**src/rtl/register_file_multiport_pkg.sv**
```systemverilog
// Shared definitions for the multiported register file.
// Holds the default geometry, the select-width helper and the word/index
// typedefs used by register_file_multiport and its bypass mux.
package PkgRegisterFileMp;

  localparam int DEF_DATA_WIDTH      = 32;
  localparam int DEF_NUM_REGS        = 16;
  localparam int DEF_NUM_READ_PORTS  = 3;
  localparam int DEF_NUM_WRITE_PORTS = 2;

  // Width of a register index; a one-entry file still gets a 1-bit select.
  function automatic int sel_w(input int n);
    return (n > 1) ? $clog2(n) : 1;
  endfunction

  typedef logic [$clog2(DEF_NUM_REGS)-1:0] reg_idx_t;
  typedef logic [DEF_DATA_WIDTH-1:0]       data_word_t;

endpackage

```
**src/rtl/register_file_multiport_bypass_mux.sv**
```systemverilog
// Write-to-read bypass selector for one read port (purely combinational).
// Ports:
//   rd_sel_i    register addressed by the read port
//   wr_en_i     write strobes of all write ports
//   wr_sel_i    packed write addresses, port w at [w*SEL_W +: SEL_W]
//   wr_data_i   packed write data, port w at [w*DATA_WIDTH +: DATA_WIDTH]
//   byp_data_o  data from the winning write port (0 when no hit)
//   byp_hit_o   some enabled write port targets rd_sel_i (never for reg 0)
module reg_file_bypass_mux #(
  parameter int DATA_WIDTH      = 32,
  parameter int SEL_W           = 4,
  parameter int NUM_WRITE_PORTS = 2
) (
  input  logic [SEL_W-1:0]                      rd_sel_i,
  input  logic [NUM_WRITE_PORTS-1:0]            wr_en_i,
  input  logic [NUM_WRITE_PORTS*SEL_W-1:0]      wr_sel_i,
  input  logic [NUM_WRITE_PORTS*DATA_WIDTH-1:0] wr_data_i,
  output logic [DATA_WIDTH-1:0]                 byp_data_o,
  output logic                                  byp_hit_o
);

  // Ascending scan: a later (higher-index) match overrides an earlier one,
  // which gives the highest-index port priority.
  always_comb begin
    byp_data_o = '0;
    byp_hit_o  = 1'b0;
    for (int w = 0; w < NUM_WRITE_PORTS; w++) begin
      if (wr_en_i[w] && (rd_sel_i != '0) &&
          (wr_sel_i[w*SEL_W +: SEL_W] == rd_sel_i)) begin
        byp_data_o = wr_data_i[w*DATA_WIDTH +: DATA_WIDTH];
        byp_hit_o  = 1'b1;
      end
    end
  end

endmodule

```
**src/rtl/register_file_multiport.sv**
```systemverilog
// Multiported register file for the Frost32 pipeline.
// N registered read ports with write-to-read bypass, M write ports
// (higher index wins on collision), register 0 hardwired to zero, and an
// optional per-register pending-write scoreboard.
// Configuration macro: REG_FILE_SCOREBOARD_EN
//   defined   -> busy flops exist; claims set, write-backs clear.
//   undefined -> busy_vec / rd_busy tied to 0, claim inputs ignored.
// Ports:
//   clk, rst_n          clock, synchronous active-low reset
//   rd_en/rd_sel        per-port read strobe and address
//   rd_data/rd_busy     registered read data and pending flag (hold when !rd_en)
//   wr_en/wr_sel/wr_data per-port write strobe, address, data
//   claim_en/claim_sel  mark a register pending at issue
//   busy_vec            registered scoreboard, bit r = reg r pending
// All strobes are single-cycle qualifiers with no backpressure: an asserted
// strobe at a posedge is always accepted in that cycle.
module register_file_multiport
  import PkgRegisterFileMp::*;
#(
  parameter int DATA_WIDTH      = DEF_DATA_WIDTH,
  parameter int NUM_REGS        = DEF_NUM_REGS,
  parameter int NUM_READ_PORTS  = DEF_NUM_READ_PORTS,
  parameter int NUM_WRITE_PORTS = DEF_NUM_WRITE_PORTS,
  localparam int SEL_W          = sel_w(NUM_REGS)
) (
  input  logic                                  clk,
  input  logic                                  rst_n,
  input  logic [NUM_READ_PORTS-1:0]             rd_en,
  input  logic [NUM_READ_PORTS*SEL_W-1:0]       rd_sel,
  output logic [NUM_READ_PORTS*DATA_WIDTH-1:0]  rd_data,
  output logic [NUM_READ_PORTS-1:0]             rd_busy,
  input  logic [NUM_WRITE_PORTS-1:0]            wr_en,
  input  logic [NUM_WRITE_PORTS*SEL_W-1:0]      wr_sel,
  input  logic [NUM_WRITE_PORTS*DATA_WIDTH-1:0] wr_data,
  input  logic                                  claim_en,
  input  logic [SEL_W-1:0]                      claim_sel,
  output logic [NUM_REGS-1:0]                   busy_vec
);

  logic [DATA_WIDTH-1:0] regs_q [NUM_REGS];
  logic [DATA_WIDTH-1:0] regs_d [NUM_REGS];
  logic [DATA_WIDTH-1:0] byp_data [NUM_READ_PORTS];
  logic                  byp_hit  [NUM_READ_PORTS];
  logic [DATA_WIDTH-1:0] rd_data_q [NUM_READ_PORTS];
  logic [DATA_WIDTH-1:0] rd_data_d [NUM_READ_PORTS];

  // Storage update; ascending order lets the highest-index port win.
  // Reg 0 is never written, so regs_q[0] stays 0 from reset.
  always_comb begin
    regs_d = regs_q;
    for (int w = 0; w < NUM_WRITE_PORTS; w++) begin
      if (wr_en[w] && (wr_sel[w*SEL_W +: SEL_W] != '0)) begin
        regs_d[wr_sel[w*SEL_W +: SEL_W]] = wr_data[w*DATA_WIDTH +: DATA_WIDTH];
      end
    end
  end

  for (genvar p = 0; p < NUM_READ_PORTS; p++) begin : g_rd
    reg_file_bypass_mux #(
      .DATA_WIDTH      (DATA_WIDTH),
      .SEL_W           (SEL_W),
      .NUM_WRITE_PORTS (NUM_WRITE_PORTS)
    ) u_byp (
      .rd_sel_i   (rd_sel[p*SEL_W +: SEL_W]),
      .wr_en_i    (wr_en),
      .wr_sel_i   (wr_sel),
      .wr_data_i  (wr_data),
      .byp_data_o (byp_data[p]),
      .byp_hit_o  (byp_hit[p])
    );
  end

  always_comb begin
    for (int p = 0; p < NUM_READ_PORTS; p++) begin
      rd_data_d[p] = rd_data_q[p];
      if (rd_en[p]) begin
        rd_data_d[p] = byp_hit[p] ? byp_data[p] : regs_q[rd_sel[p*SEL_W +: SEL_W]];
      end
    end
  end

  always_ff @(posedge clk) begin
    if (!rst_n) begin
      for (int r = 0; r < NUM_REGS; r++) regs_q[r] <= '0;
      for (int p = 0; p < NUM_READ_PORTS; p++) rd_data_q[p] <= '0;
    end else begin
      regs_q    <= regs_d;
      rd_data_q <= rd_data_d;
    end
  end

  always_comb begin
    rd_data = '0;
    for (int p = 0; p < NUM_READ_PORTS; p++) begin
      rd_data[p*DATA_WIDTH +: DATA_WIDTH] = rd_data_q[p];
    end
  end

`ifdef REG_FILE_SCOREBOARD_EN
  logic [NUM_REGS-1:0]       busy_q, busy_d;
  logic [NUM_READ_PORTS-1:0] rd_busy_q, rd_busy_d;
  logic                      wr_hit;

  // Claim has priority over a same-cycle write-back so a re-issued
  // destination stays pending.
  always_comb begin
    busy_d = busy_q;
    wr_hit = 1'b0;
    busy_d[0] = 1'b0;
    for (int r = 1; r < NUM_REGS; r++) begin
      wr_hit = 1'b0;
      for (int w = 0; w < NUM_WRITE_PORTS; w++) begin
        if (wr_en[w] && (wr_sel[w*SEL_W +: SEL_W] == SEL_W'(r))) wr_hit = 1'b1;
      end
      if (claim_en && (claim_sel == SEL_W'(r))) busy_d[r] = 1'b1;
      else if (wr_hit)                          busy_d[r] = 1'b0;
    end
  end

  // Reading the next-state busy gives rd_busy the same bypass as data.
  always_comb begin
    rd_busy_d = rd_busy_q;
    for (int p = 0; p < NUM_READ_PORTS; p++) begin
      if (rd_en[p]) rd_busy_d[p] = busy_d[rd_sel[p*SEL_W +: SEL_W]];
    end
  end

  always_ff @(posedge clk) begin
    if (!rst_n) begin
      busy_q    <= '0;
      rd_busy_q <= '0;
    end else begin
      busy_q    <= busy_d;
      rd_busy_q <= rd_busy_d;
    end
  end

  assign busy_vec = busy_q;
  assign rd_busy  = rd_busy_q;
`else
  logic unused_claim;
  assign unused_claim = ^{claim_en, claim_sel};
  assign busy_vec     = '0;
  assign rd_busy      = '0;
`endif

endmodule

```
**config.mk**
```make
export PLATFORM = ihp-sg13g2
export DESIGN_NAME = register_file_multiport
export DESIGN_NICKNAME = d
export VERILOG_FILES = /design/src/rtl/register_file_multiport_pkg.sv /design/src/rtl/register_file_multiport_bypass_mux.sv /design/src/rtl/register_file_multiport.sv
export SDC_FILE = /design/constraint.sdc
export NUM_CORES = 2
export LEC_CHECK = 0
export ABC_AREA = 1
export BUFFER_PORTS_ARGS = -buffer_cell sg13g2_buf_2
export CAP_MARGIN = 20
export CELL_PAD_IN_SITES_DETAIL_PLACEMENT = 0
export CELL_PAD_IN_SITES_GLOBAL_PLACEMENT = 1
export CORE_ASPECT_RATIO = 0.9
export CORE_MARGIN = 20
export CORE_UTILIZATION = 52
export DETAILED_ROUTE_END_ITERATION = 12
export HOLD_SLACK_MARGIN = 0.08
export PLACE_DENSITY = 0.85
export SETUP_SLACK_MARGIN = 0.1
export SYNTH_ARGS = -nofsm -noshare
export SYNTH_HDL_FRONTEND = slang
export SYNTH_SLANG_ARGS = --single-unit
export TNS_END_PERCENT = 50
```
**constraint.sdc**
```tcl
create_clock -name clk -period 2.8 [get_ports clk]
set_input_delay 0.28 -clock clk [delete_from_list [all_inputs] [get_ports clk]]
set_output_delay 0.28 -clock clk [all_outputs]
set_load 0.02 [all_outputs]
```
**ihp-sg13g2_excerpts/config.mk**
```make
# From ihp-sg13g2/config.mk (excerpt)
# A value set with ?= is a default, which the design's own settings replace.
export DONT_USE_CELLS += \
sg13g2_lgcp_1 \
sg13g2_sighold \
sg13g2_slgcp_1 \
sg13g2_dfrbp_2
export MIN_ROUTING_LAYER    ?= Metal2
export MAX_ROUTING_LAYER    ?= Metal5
```
**ihp-sg13g2_excerpts/tech.lef**
```lef
# From ihp-sg13g2/lef/sg13g2_tech.lef (excerpt)
LAYER Metal2
  TYPE ROUTING ;
  DIRECTION VERTICAL ;
  PITCH 0.48 ;
  WIDTH 0.20 ;
END Metal2
LAYER Metal3
  TYPE ROUTING ;
  DIRECTION HORIZONTAL ;
  PITCH 0.42 ;
  WIDTH 0.20 ;
END Metal3
LAYER Metal4
  TYPE ROUTING ;
  DIRECTION VERTICAL ;
  PITCH 0.48 ;
  WIDTH 0.20 ;
END Metal4
LAYER Metal5
  TYPE ROUTING ;
  DIRECTION HORIZONTAL ;
  PITCH 0.42 ;
  WIDTH 0.20 ;
END Metal5
# From ihp-sg13g2/lef/sg13g2_stdcell.lef (excerpt)
SITE CoreSite
  CLASS CORE ;
  SIZE 0.48 BY 3.78 ;
END CoreSite
```
**ihp-sg13g2_excerpts/setRC.tcl**
```tcl
# From ihp-sg13g2/setRC.tcl (excerpt)
# kohm/um and pF/um, for estimates until the routed wires are extracted.
set_layer_rc -layer Metal2 -resistance 2.53519E-03 -capacitance 1.69121E-04
set_layer_rc -layer Metal3 -resistance 1.54329E-03 -capacitance 1.82832E-04
set_layer_rc -layer Metal4 -resistance 6.31424E-04 -capacitance 1.66454E-04
set_layer_rc -layer Metal5 -resistance 6.84051E-04 -capacitance 8.57431E-05
set_wire_rc -signal -resistance 2.07259E-03 -capacitance 1.73072E-04
set_wire_rc -clock -resistance 2.48603E-03 -capacitance 1.44812E-04
```
**ihp-sg13g2_excerpts/cells.lib**
```liberty
/* Excerpt of the cell library that the flow read, with its values unchanged. Cells: for some kinds
   of gate, the type with the most instances after synthesis. Some cells of the worst setup path
   after layout are included. Some of that path's arcs have their delay table, with only the index
   points near the path's slews and loads. The other tables are samples, cut to their first index
   points. Everything else is left out. */
/* ihp-sg13g2/lib/sg13g2_stdcell_typ_1p20V_25C.lib */
library (sg13g2_stdcell_typ_1p20V_25C) {
  delay_model : table_lookup;
  capacitive_load_unit (1,pf);
  leakage_power_unit : "1pW";
  time_unit : "1ns";
  voltage_unit : "1V";
  nom_temperature : 25;
  nom_voltage : 1.2;
  operating_conditions (sg13g2_stdcell_typ_1p20V_25C) {
    process : 1;
    temperature : 25;
    voltage : 1.2;
  }
  power_lut_template (POWER_7x7ds1) {
    variable_1 : input_transition_time;
    variable_2 : total_output_net_capacitance;
  }
  lu_table_template (TIMING_DELAY_7x7ds1) {
    variable_1 : input_net_transition;
    variable_2 : total_output_net_capacitance;
  }
  cell (sg13g2_a21oi_1) {
    area : 9.072;
    cell_leakage_power : 114.477;
    pin (Y) {
      direction : "output";
      function : "!((A1*A2)+B1)";
      internal_power () {
        related_pin : "B1";
        rise_power (POWER_7x7ds1) {
          index_1 ("0.0186, 0.0966");
          index_2 ("0.001, 0.0234");
          values ( \
            "0.00220478, 0.00264468", \
            "0.00214634, 0.00240001" \
          );
        }
      }
    }
    pin (A1) {
      direction : "input";
      capacitance : 0.00301392;
    }
    pin (A2) {
      direction : "input";
      capacitance : 0.00304949;
    }
    pin (B1) {
      direction : "input";
      capacitance : 0.00287829;
    }
  }
  cell (sg13g2_a21oi_2) {
    area : 14.5152;
    pin (Y) {
      direction : "output";
      function : "!((A1*A2)+B1)";
      timing () {
        related_pin : "A1";
        timing_sense : negative_unate;
        timing_type : combinational;
        cell_fall (TIMING_DELAY_7x7ds1) {
          index_1 ("0.0186, 0.0966");
          index_2 ("0.001, 0.0468, 0.078");
          values ( \
            "0.0360945, 0.133629, 0.197825", \
            "0.0637239, 0.17566, 0.240317" \
          );
        }
      }
    }
    pin (A1) {
      direction : "input";
      capacitance : 0.00581304;
    }
    pin (A2) {
      direction : "input";
      capacitance : 0.00608028;
    }
    pin (B1) {
      direction : "input";
      capacitance : 0.00564011;
    }
  }
  cell (sg13g2_buf_2) {
    area : 9.072;
    pin (X) {
      direction : "output";
      function : "A";
      timing () {
        related_pin : "A";
        timing_sense : positive_unate;
        timing_type : combinational;
        cell_rise (TIMING_DELAY_7x7ds1) {
          index_1 ("0.0186, 0.0966");
          index_2 ("0.0468, 0.078");
          values ( \
            "0.126202, 0.169967", \
            "0.164723, 0.20844" \
          );
        }
      }
    }
    pin (A) {
      direction : "input";
      capacitance : 0.00261926;
    }
  }
  cell (sg13g2_nand2_1) {
    area : 7.2576;
    cell_leakage_power : 81.2456;
    pin (Y) {
      direction : "output";
      function : "!(A*B)";
      timing () {
        related_pin : "A";
        timing_sense : negative_unate;
        timing_type : combinational;
        cell_rise (TIMING_DELAY_7x7ds1) {
          index_1 ("0.0186, 0.0966, 0.174");
          index_2 ("0.001, 0.0234");
          values ( \
            "0.022718, 0.0868603", \
            "0.0437056, 0.129513", \
            "0.0541793, 0.163308" \
          );
        }
      }
      timing () {
        related_pin : "B";
        timing_sense : negative_unate;
        timing_type : combinational;
        cell_fall (TIMING_DELAY_7x7ds1) {
          index_1 ("0.0186, 0.0966, 0.174");
          index_2 ("0.001, 0.0234");
          values ( \
            "0.0350609, 0.128175", \
            "0.0596944, 0.16506", \
            "0.0739712, 0.196359" \
          );
        }
      }
    }
    pin (A) {
      direction : "input";
      capacitance : 0.00288593;
    }
    pin (B) {
      direction : "input";
      capacitance : 0.00297812;
    }
  }
  cell (sg13g2_nand3_1) {
    area : 9.072;
    pin (Y) {
      direction : "output";
      function : "!(A*B*C)";
      timing () {
        related_pin : "B";
        timing_sense : negative_unate;
        timing_type : combinational;
        cell_rise (TIMING_DELAY_7x7ds1) {
          index_1 ("0.0186, 0.0966");
          index_2 ("0.001, 0.0234, 0.039");
          values ( \
            "0.0295372, 0.0930953, 0.136422", \
            "0.057047, 0.136423, 0.18092" \
          );
        }
      }
    }
    pin (A) {
      direction : "input";
      capacitance : 0.00287977;
    }
    pin (B) {
      direction : "input";
      capacitance : 0.00300949;
    }
    pin (C) {
      direction : "input";
      capacitance : 0.00297917;
    }
  }
  cell (sg13g2_nor2_1) {
    area : 7.2576;
    cell_leakage_power : 82.9235;
    pin (Y) {
      direction : "output";
      function : "!(A+B)";
    }
    pin (A) {
      direction : "input";
      capacitance : 0.00304068;
    }
    pin (B) {
      direction : "input";
      capacitance : 0.00291906;
    }
  }
  cell (sg13g2_nor2_2) {
    area : 10.8864;
    pin (Y) {
      direction : "output";
      function : "!(A+B)";
      timing () {
        related_pin : "A";
        timing_sense : negative_unate;
        timing_type : combinational;
        cell_rise (TIMING_DELAY_7x7ds1) {
          index_1 ("0.0186, 0.0966");
          index_2 ("0.001, 0.0234");
          values ( \
            "0.0393946, 0.106203", \
            "0.0627281, 0.136898" \
          );
        }
      }
    }
    pin (A) {
      direction : "input";
      capacitance : 0.00580332;
    }
    pin (B) {
      direction : "input";
      capacitance : 0.00560432;
    }
  }
  cell (sg13g2_o21ai_1) {
    area : 9.072;
    cell_leakage_power : 126.64;
    pin (Y) {
      direction : "output";
      function : "!((A1+A2)*B1)";
    }
    pin (A1) {
      direction : "input";
      capacitance : 0.00337155;
    }
    pin (A2) {
      direction : "input";
      capacitance : 0.0033406;
    }
    pin (B1) {
      direction : "input";
      capacitance : 0.00320963;
    }
  }
}
```
==> Use of the excerpt's cells after synthesis <==
{ "synth_cell_usage": {"columns": ["cell", "n", "area_um2"], "rows": [
  ["a21oi_1", 1465, 13290.5],
  ["nand2_1", 1121, 8135.8],
  ["o21ai_1", 897, 8137.6],
  ["nor2_1", 676, 4906.1],
  ["nand3_1", 317, 2875.8],
  ["buf_2", 210, 1905.1],
  ["nor2_2", 42, 457.2],
  ["a21oi_2", 30, 435.5],
  ["types not in the excerpt (27)", 2269, 43782.3],
  ["all cells", 7027, 83925.9]
]} }

==> Slew, load and delay along the final worst setup path <==
Extracted parasitics: loads include the wires, and delays are computed at the effective capacitance, not at the whole load.
{ "layout_launch": {"kind": "input port to flip-flop", "port_arrival_ns": 0.2800} }
{ "layout_path_arcs": {"columns": ["cell", "arc", "edges", "wire_delay_in_ns", "input_slew_ns", "fanout", "load_pF", "cell_delay_ns"], "rows": [
  ["buf_2", "A->X", "rise->rise", 0.0001, 0.0001, 8, 0.0625, 0.1372],
  ["buf_4", "A->X", "rise->rise", 0.0021, 0.1338, 8, 0.0653, 0.1799],
  ["buf_1", "A->X", "rise->rise", 0.0026, 0.0823, 7, 0.0375, 0.1821],
  ["buf_1", "A->X", "rise->rise", 0.0003, 0.1581, 8, 0.0571, 0.2596],
  ["buf_1", "A->X", "rise->rise", 0.0006, 0.2371, 8, 0.0472, 0.2493],
  ["buf_1", "A->X", "rise->rise", 0.0012, 0.1975, 8, 0.0492, 0.2465],
  ["buf_1", "A->X", "rise->rise", 0.0016, 0.2056, 6, 0.0272, 0.1876],
  ["nand2_1", "B->Y", "rise->fall", 0.0004, 0.1177, 1, 0.0043, 0.0796],
  ["nand3_1", "B->Y", "fall->rise", 0.0000, 0.0462, 1, 0.0040, 0.0485],
  ["nand2_1", "A->Y", "rise->fall", 0.0000, 0.0524, 1, 0.0037, 0.0525],
  ["nand2_1", "A->Y", "fall->rise", 0.0000, 0.0388, 1, 0.0041, 0.0378],
  ["nand2_1", "B->Y", "rise->fall", 0.0000, 0.0712, 1, 0.0067, 0.0774],
  ["nor2_2", "A->Y", "fall->rise", 0.0000, 0.0529, 1, 0.0034, 0.0570],
  ["nand2_1", "A->Y", "rise->fall", 0.0000, 0.0496, 1, 0.0130, 0.0935],
  ["nand3_1", "A->Y", "fall->rise", 0.0003, 0.0937, 1, 0.0123, 0.0898],
  ["a21oi_2", "A1->Y", "rise->fall", 0.0002, 0.0838, 1, 0.0025, 0.0629]
]} }
{ "layout_capture": {"t_arrival_ns": 2.3308, "required_ns": 3.0234, "slack_ns": 0.6926} }

==> flow_results.org <==
** Clocking
- The H-tree was split into 4 levels.
- Clock transition at the registers of the reported paths :: 30 ps
- The clock reaches the later pin of the worst-skew pair after 350 ps.
- TritonCTS built the clock tree.
- TritonCTS buffer count :: between 80 and 90
- Post-cts hold buffer count :: 0
- The tree built by TritonCTS fans out to about 580 sinks.
- Post-CTS repair changed the size of 0 cells.
- CTS placed an instance of buf_16 at the clock tree root.
- Number of setup buffers added after CTS :: 0
- The longest clock path from root to sink contains 3 buffers.

** Floorplanning
- Die Y-Extent :: 421.1 um
- Die width :: roughly 460 um
- Starting density of the core :: 0.5251
- 211 I/O pins were placed.
- Std cell rows :: 100
- Tap insertion was completed with 0 tapcells.
- Core region area :: 159800 um2
- The floorplan step defined a die boundary enclosing 195200 um2.

** Global routing
- For this run the aggregate overflow at the end of global routing stands at 0.
- Wire length of the first global-routing pass :: 376.3 mm
- Entering global routing, the biggest net connects 17 pins.
- Vias in the first global route :: 47800
- The number of antenna violations at the first check in global routing came to 0.
- Across every metal layer, demand over resource in global routing totals 0.1678.

** Setup path
- Data on the critical path is required at its endpoint by 3020 ps.
- For this design, the slowest cell found on the critical path is buf_1.
- The worst setup path is of the primary input to flop kind.
- Of all nets on the critical path, the largest fanout is 8.
- Sort of element at the start of the critical path :: primary input
- Data on the critical path arrives at its endpoint at 2330 ps.
- STA classifies the critical path endpoint as a flop.
- Walking the worst path, the cells encountered are buf_2, buf_4, buf_1, buf_1, buf_1, buf_1, buf_1, nand2_1, nand3_1, nand2_1, nand2_1, nand2_1, nor2_2, nand2_1, nand3_1, a21oi_2.
- Peak per-stage delay on the critical path :: 260 ps

** Layout
- The layout has 9346 filler cells.
- Final std cell area, no fill :: 92310 um2
- In the layout the commonest cells are a21oi_1 (1465), nand2_1 (1121), buf_1 (946).
- Synthesis-to-finish area growth :: 9.981%
- Number of standard cells in the final layout excluding fillers :: 7964
- The net count of the finished layout is 8054.
- Inserted Diodes :: 0
- Most common library cell in the layout ignoring fill and taps :: a21oi_1
- Ratio of cells with drive above 1 in the final layout :: 0.06140

** Run status
- Run status :: finished with violations
- The final reports fail on max-fanout violations.

** Power and ir drop
- Overall power of the completed layout :: 22.38 mW
- Static Leakage :: ~4600 nW
- Worst ir drop on vdd :: 8.672 mV
- Power spread over the standard cell area amounts to 242.4 nW/um2.

** Synthesis
- Avg Inst Size Synth :: 11.94 um2
- Sequential element share of the synthesized area :: 0.3362
- Number of register bits inferred by synthesis :: about 580
- Post-synthesis cell count :: 7027
- Synth cell types :: 35
- Summing every instance area after synthesis gives 83930 um2.
- Synth Warn # :: 1

** Routing
- Detailed Route Iter0 Violations :: about 4800
- The pre-antenna-repair detailed-routing pass consisted of 5 iterations.
- Total number of vias :: 52710
- Detail-routed via count per cell :: 6.619
- In this run the remaining antenna-violating nets after routing total 0.
- After detailed routing, the number of remaining DRC violations is 0.
- The final layout contains routed wiring with a total length of between 200 and 300 mm.
- Dividing the detail-routed wire length by the instance count gives 33.00 um.

** STA
- Timing would allow up to 0.4745 GHz.
- Worst-margin pin slew :: 603.0 ps
- Between clock sinks in the finished design, the worst skew comes to a little over 10 ps.
- The max-slew violation count was 0.
- Setup repair after global routing missed its margin :: no
- Hold slack :: 174.3 ps
- Adding up every negative setup slack in the final design gives 0 ps.
- Hold Fails Final Rpt :: 0
- Share of the clock period used by the worst path :: 0.7526
- The worst pin sits at a relative slew slack of 0.7595.
- Fin crit period :: between 2000 and 2500 ps
- The number of max-fanout violations in the final report is 1.
- Setup violations, final :: 0

** Run
- Across the run, the number of max-cap violations was 0.

** Placement
- Buffers placed on the I/O ports in this run total 186.
- Weighted congestion reported at the end of routability-driven placement :: about 0.57
- In this run, placement finished with an instance count of around 8000.
- Post-Place Cell Area :: 87910 um2
- Dpl hpwl :: between 200 and 250 mm

** Worst hold path
- In this run the worst hold path is classified as primary input to flop.
## worst max-delay path: cells and delay by family
family / cells / cell delay [ps]
AND/OR/NAND/NOR: 8 / 540
buffers and inverters: 7 / 1450
AO/OA/AOI/OAI: 1 / 60
## logic make-up (layout without fill, tap and decap cells)
family / after synthesis / after routing / synth area share
xor+xnor: 18 / 18 / 0.003113
simple gates: 2462 / 2462 / 0.2292
other cells: 2 / 595 / 0.0001730
compound gates: 2557 / 2557 / 0.2837
buf+inv: 1412 / 1756 / 0.1477
flops: 576 / 576 / 0.3362
## synthesized netlist by cell type (all sizes together)
cell / count / area share
xor2: 8 / 0.0014
nand2b: 68 / 0.0074
nor2b: 50 / 0.0054
dfrbpq: 576 / 0.34
nand2: 1129 / 0.098
a22oi: 123 / 0.016
a21o: 1 / 0.00015
a221oi: 41 / 0.0071
xnor2: 10 / 0.0017
nor2: 718 / 0.064
and2: 3 / 0.00032
nor3: 171 / 0.019
tielo: 1 / 0.000086
nand4: 2 / 0.00026
a21oi: 1495 / 0.16
tiehi: 1 / 0.000086
o21ai: 897 / 0.097
nand3: 317 / 0.034
nand3b: 1 / 0.00015
buf: 955 / 0.12
inv: 457 / 0.032
and3: 3 / 0.00045
## metrics by stage
stage | util | setup WS, ps
detailed placement | 0.5499 | 354.0
CTS | 0.5775 | 767.9
finish | 0.5775 | 692.6
floorplan | - | 1452
global route | 0.5775 | 615.5
global placement | 0.5499 | 372.6
## area by class of cell
class / count / area (um2) / share of cell area
Inverter: 457 / 2660 / 0.02882
Tie cell: 595 / 4318 / 0.04678
Clock buffer: 97 / 4400 / 0.04767
Sequential cell: 576 / 28220 / 0.3057
Timing Repair Buffer: 1202 / 9408 / 0.1019
Multi-Input combinational cell: 5037 / 43300 / 0.4691
## layer usage
| layer | share of wire | GRT usage | wire [um] | up-vias |
|---|---|---|---|---|
| Metal1 | - | - | - | 24950 |
| Metal2 | 0.45 | 0.4029 | 119000 | 24490 |
| Metal3 | 0.43 | 0.2600 | 113000 | 3181 |
| Metal5 | 0.0021 | 0 | 545 | - |
| Metal4 | 0.12 | 0.02464 | 30270 | 94 |
## power by group
group          switching [mW]  internal [mW]
Sequential              0.190           11.6
Combinational            2.01          0.783
Clock                    2.78           5.03
Total                    4.98           17.4
## path summary, 6_finish.rpt
path	from	to	slack, ps	cells past startpoint
setup reg to reg	regs_q[30]$_SDFF_PN0_	rd_data[62]$_SDFFE_PN0P_	1510	8
hold reg to reg	rd_data[30]$_SDFFE_PN0P_	rd_data[30]$_SDFFE_PN0P_	300	2
hold / removal	wr_data[60]	regs_q[444]$_SDFF_PN0_	170	3
setup / recovery	rd_sel[0]	rd_data[9]$_SDFFE_PN0P_	690	16
## flip-flops by register name, indices dropped and copies added, names as in the netlist
| name | flops |
|---|---|
| rd_data | 96 |
| regs_q | 480 |
(Power assumes the default switching activity.)
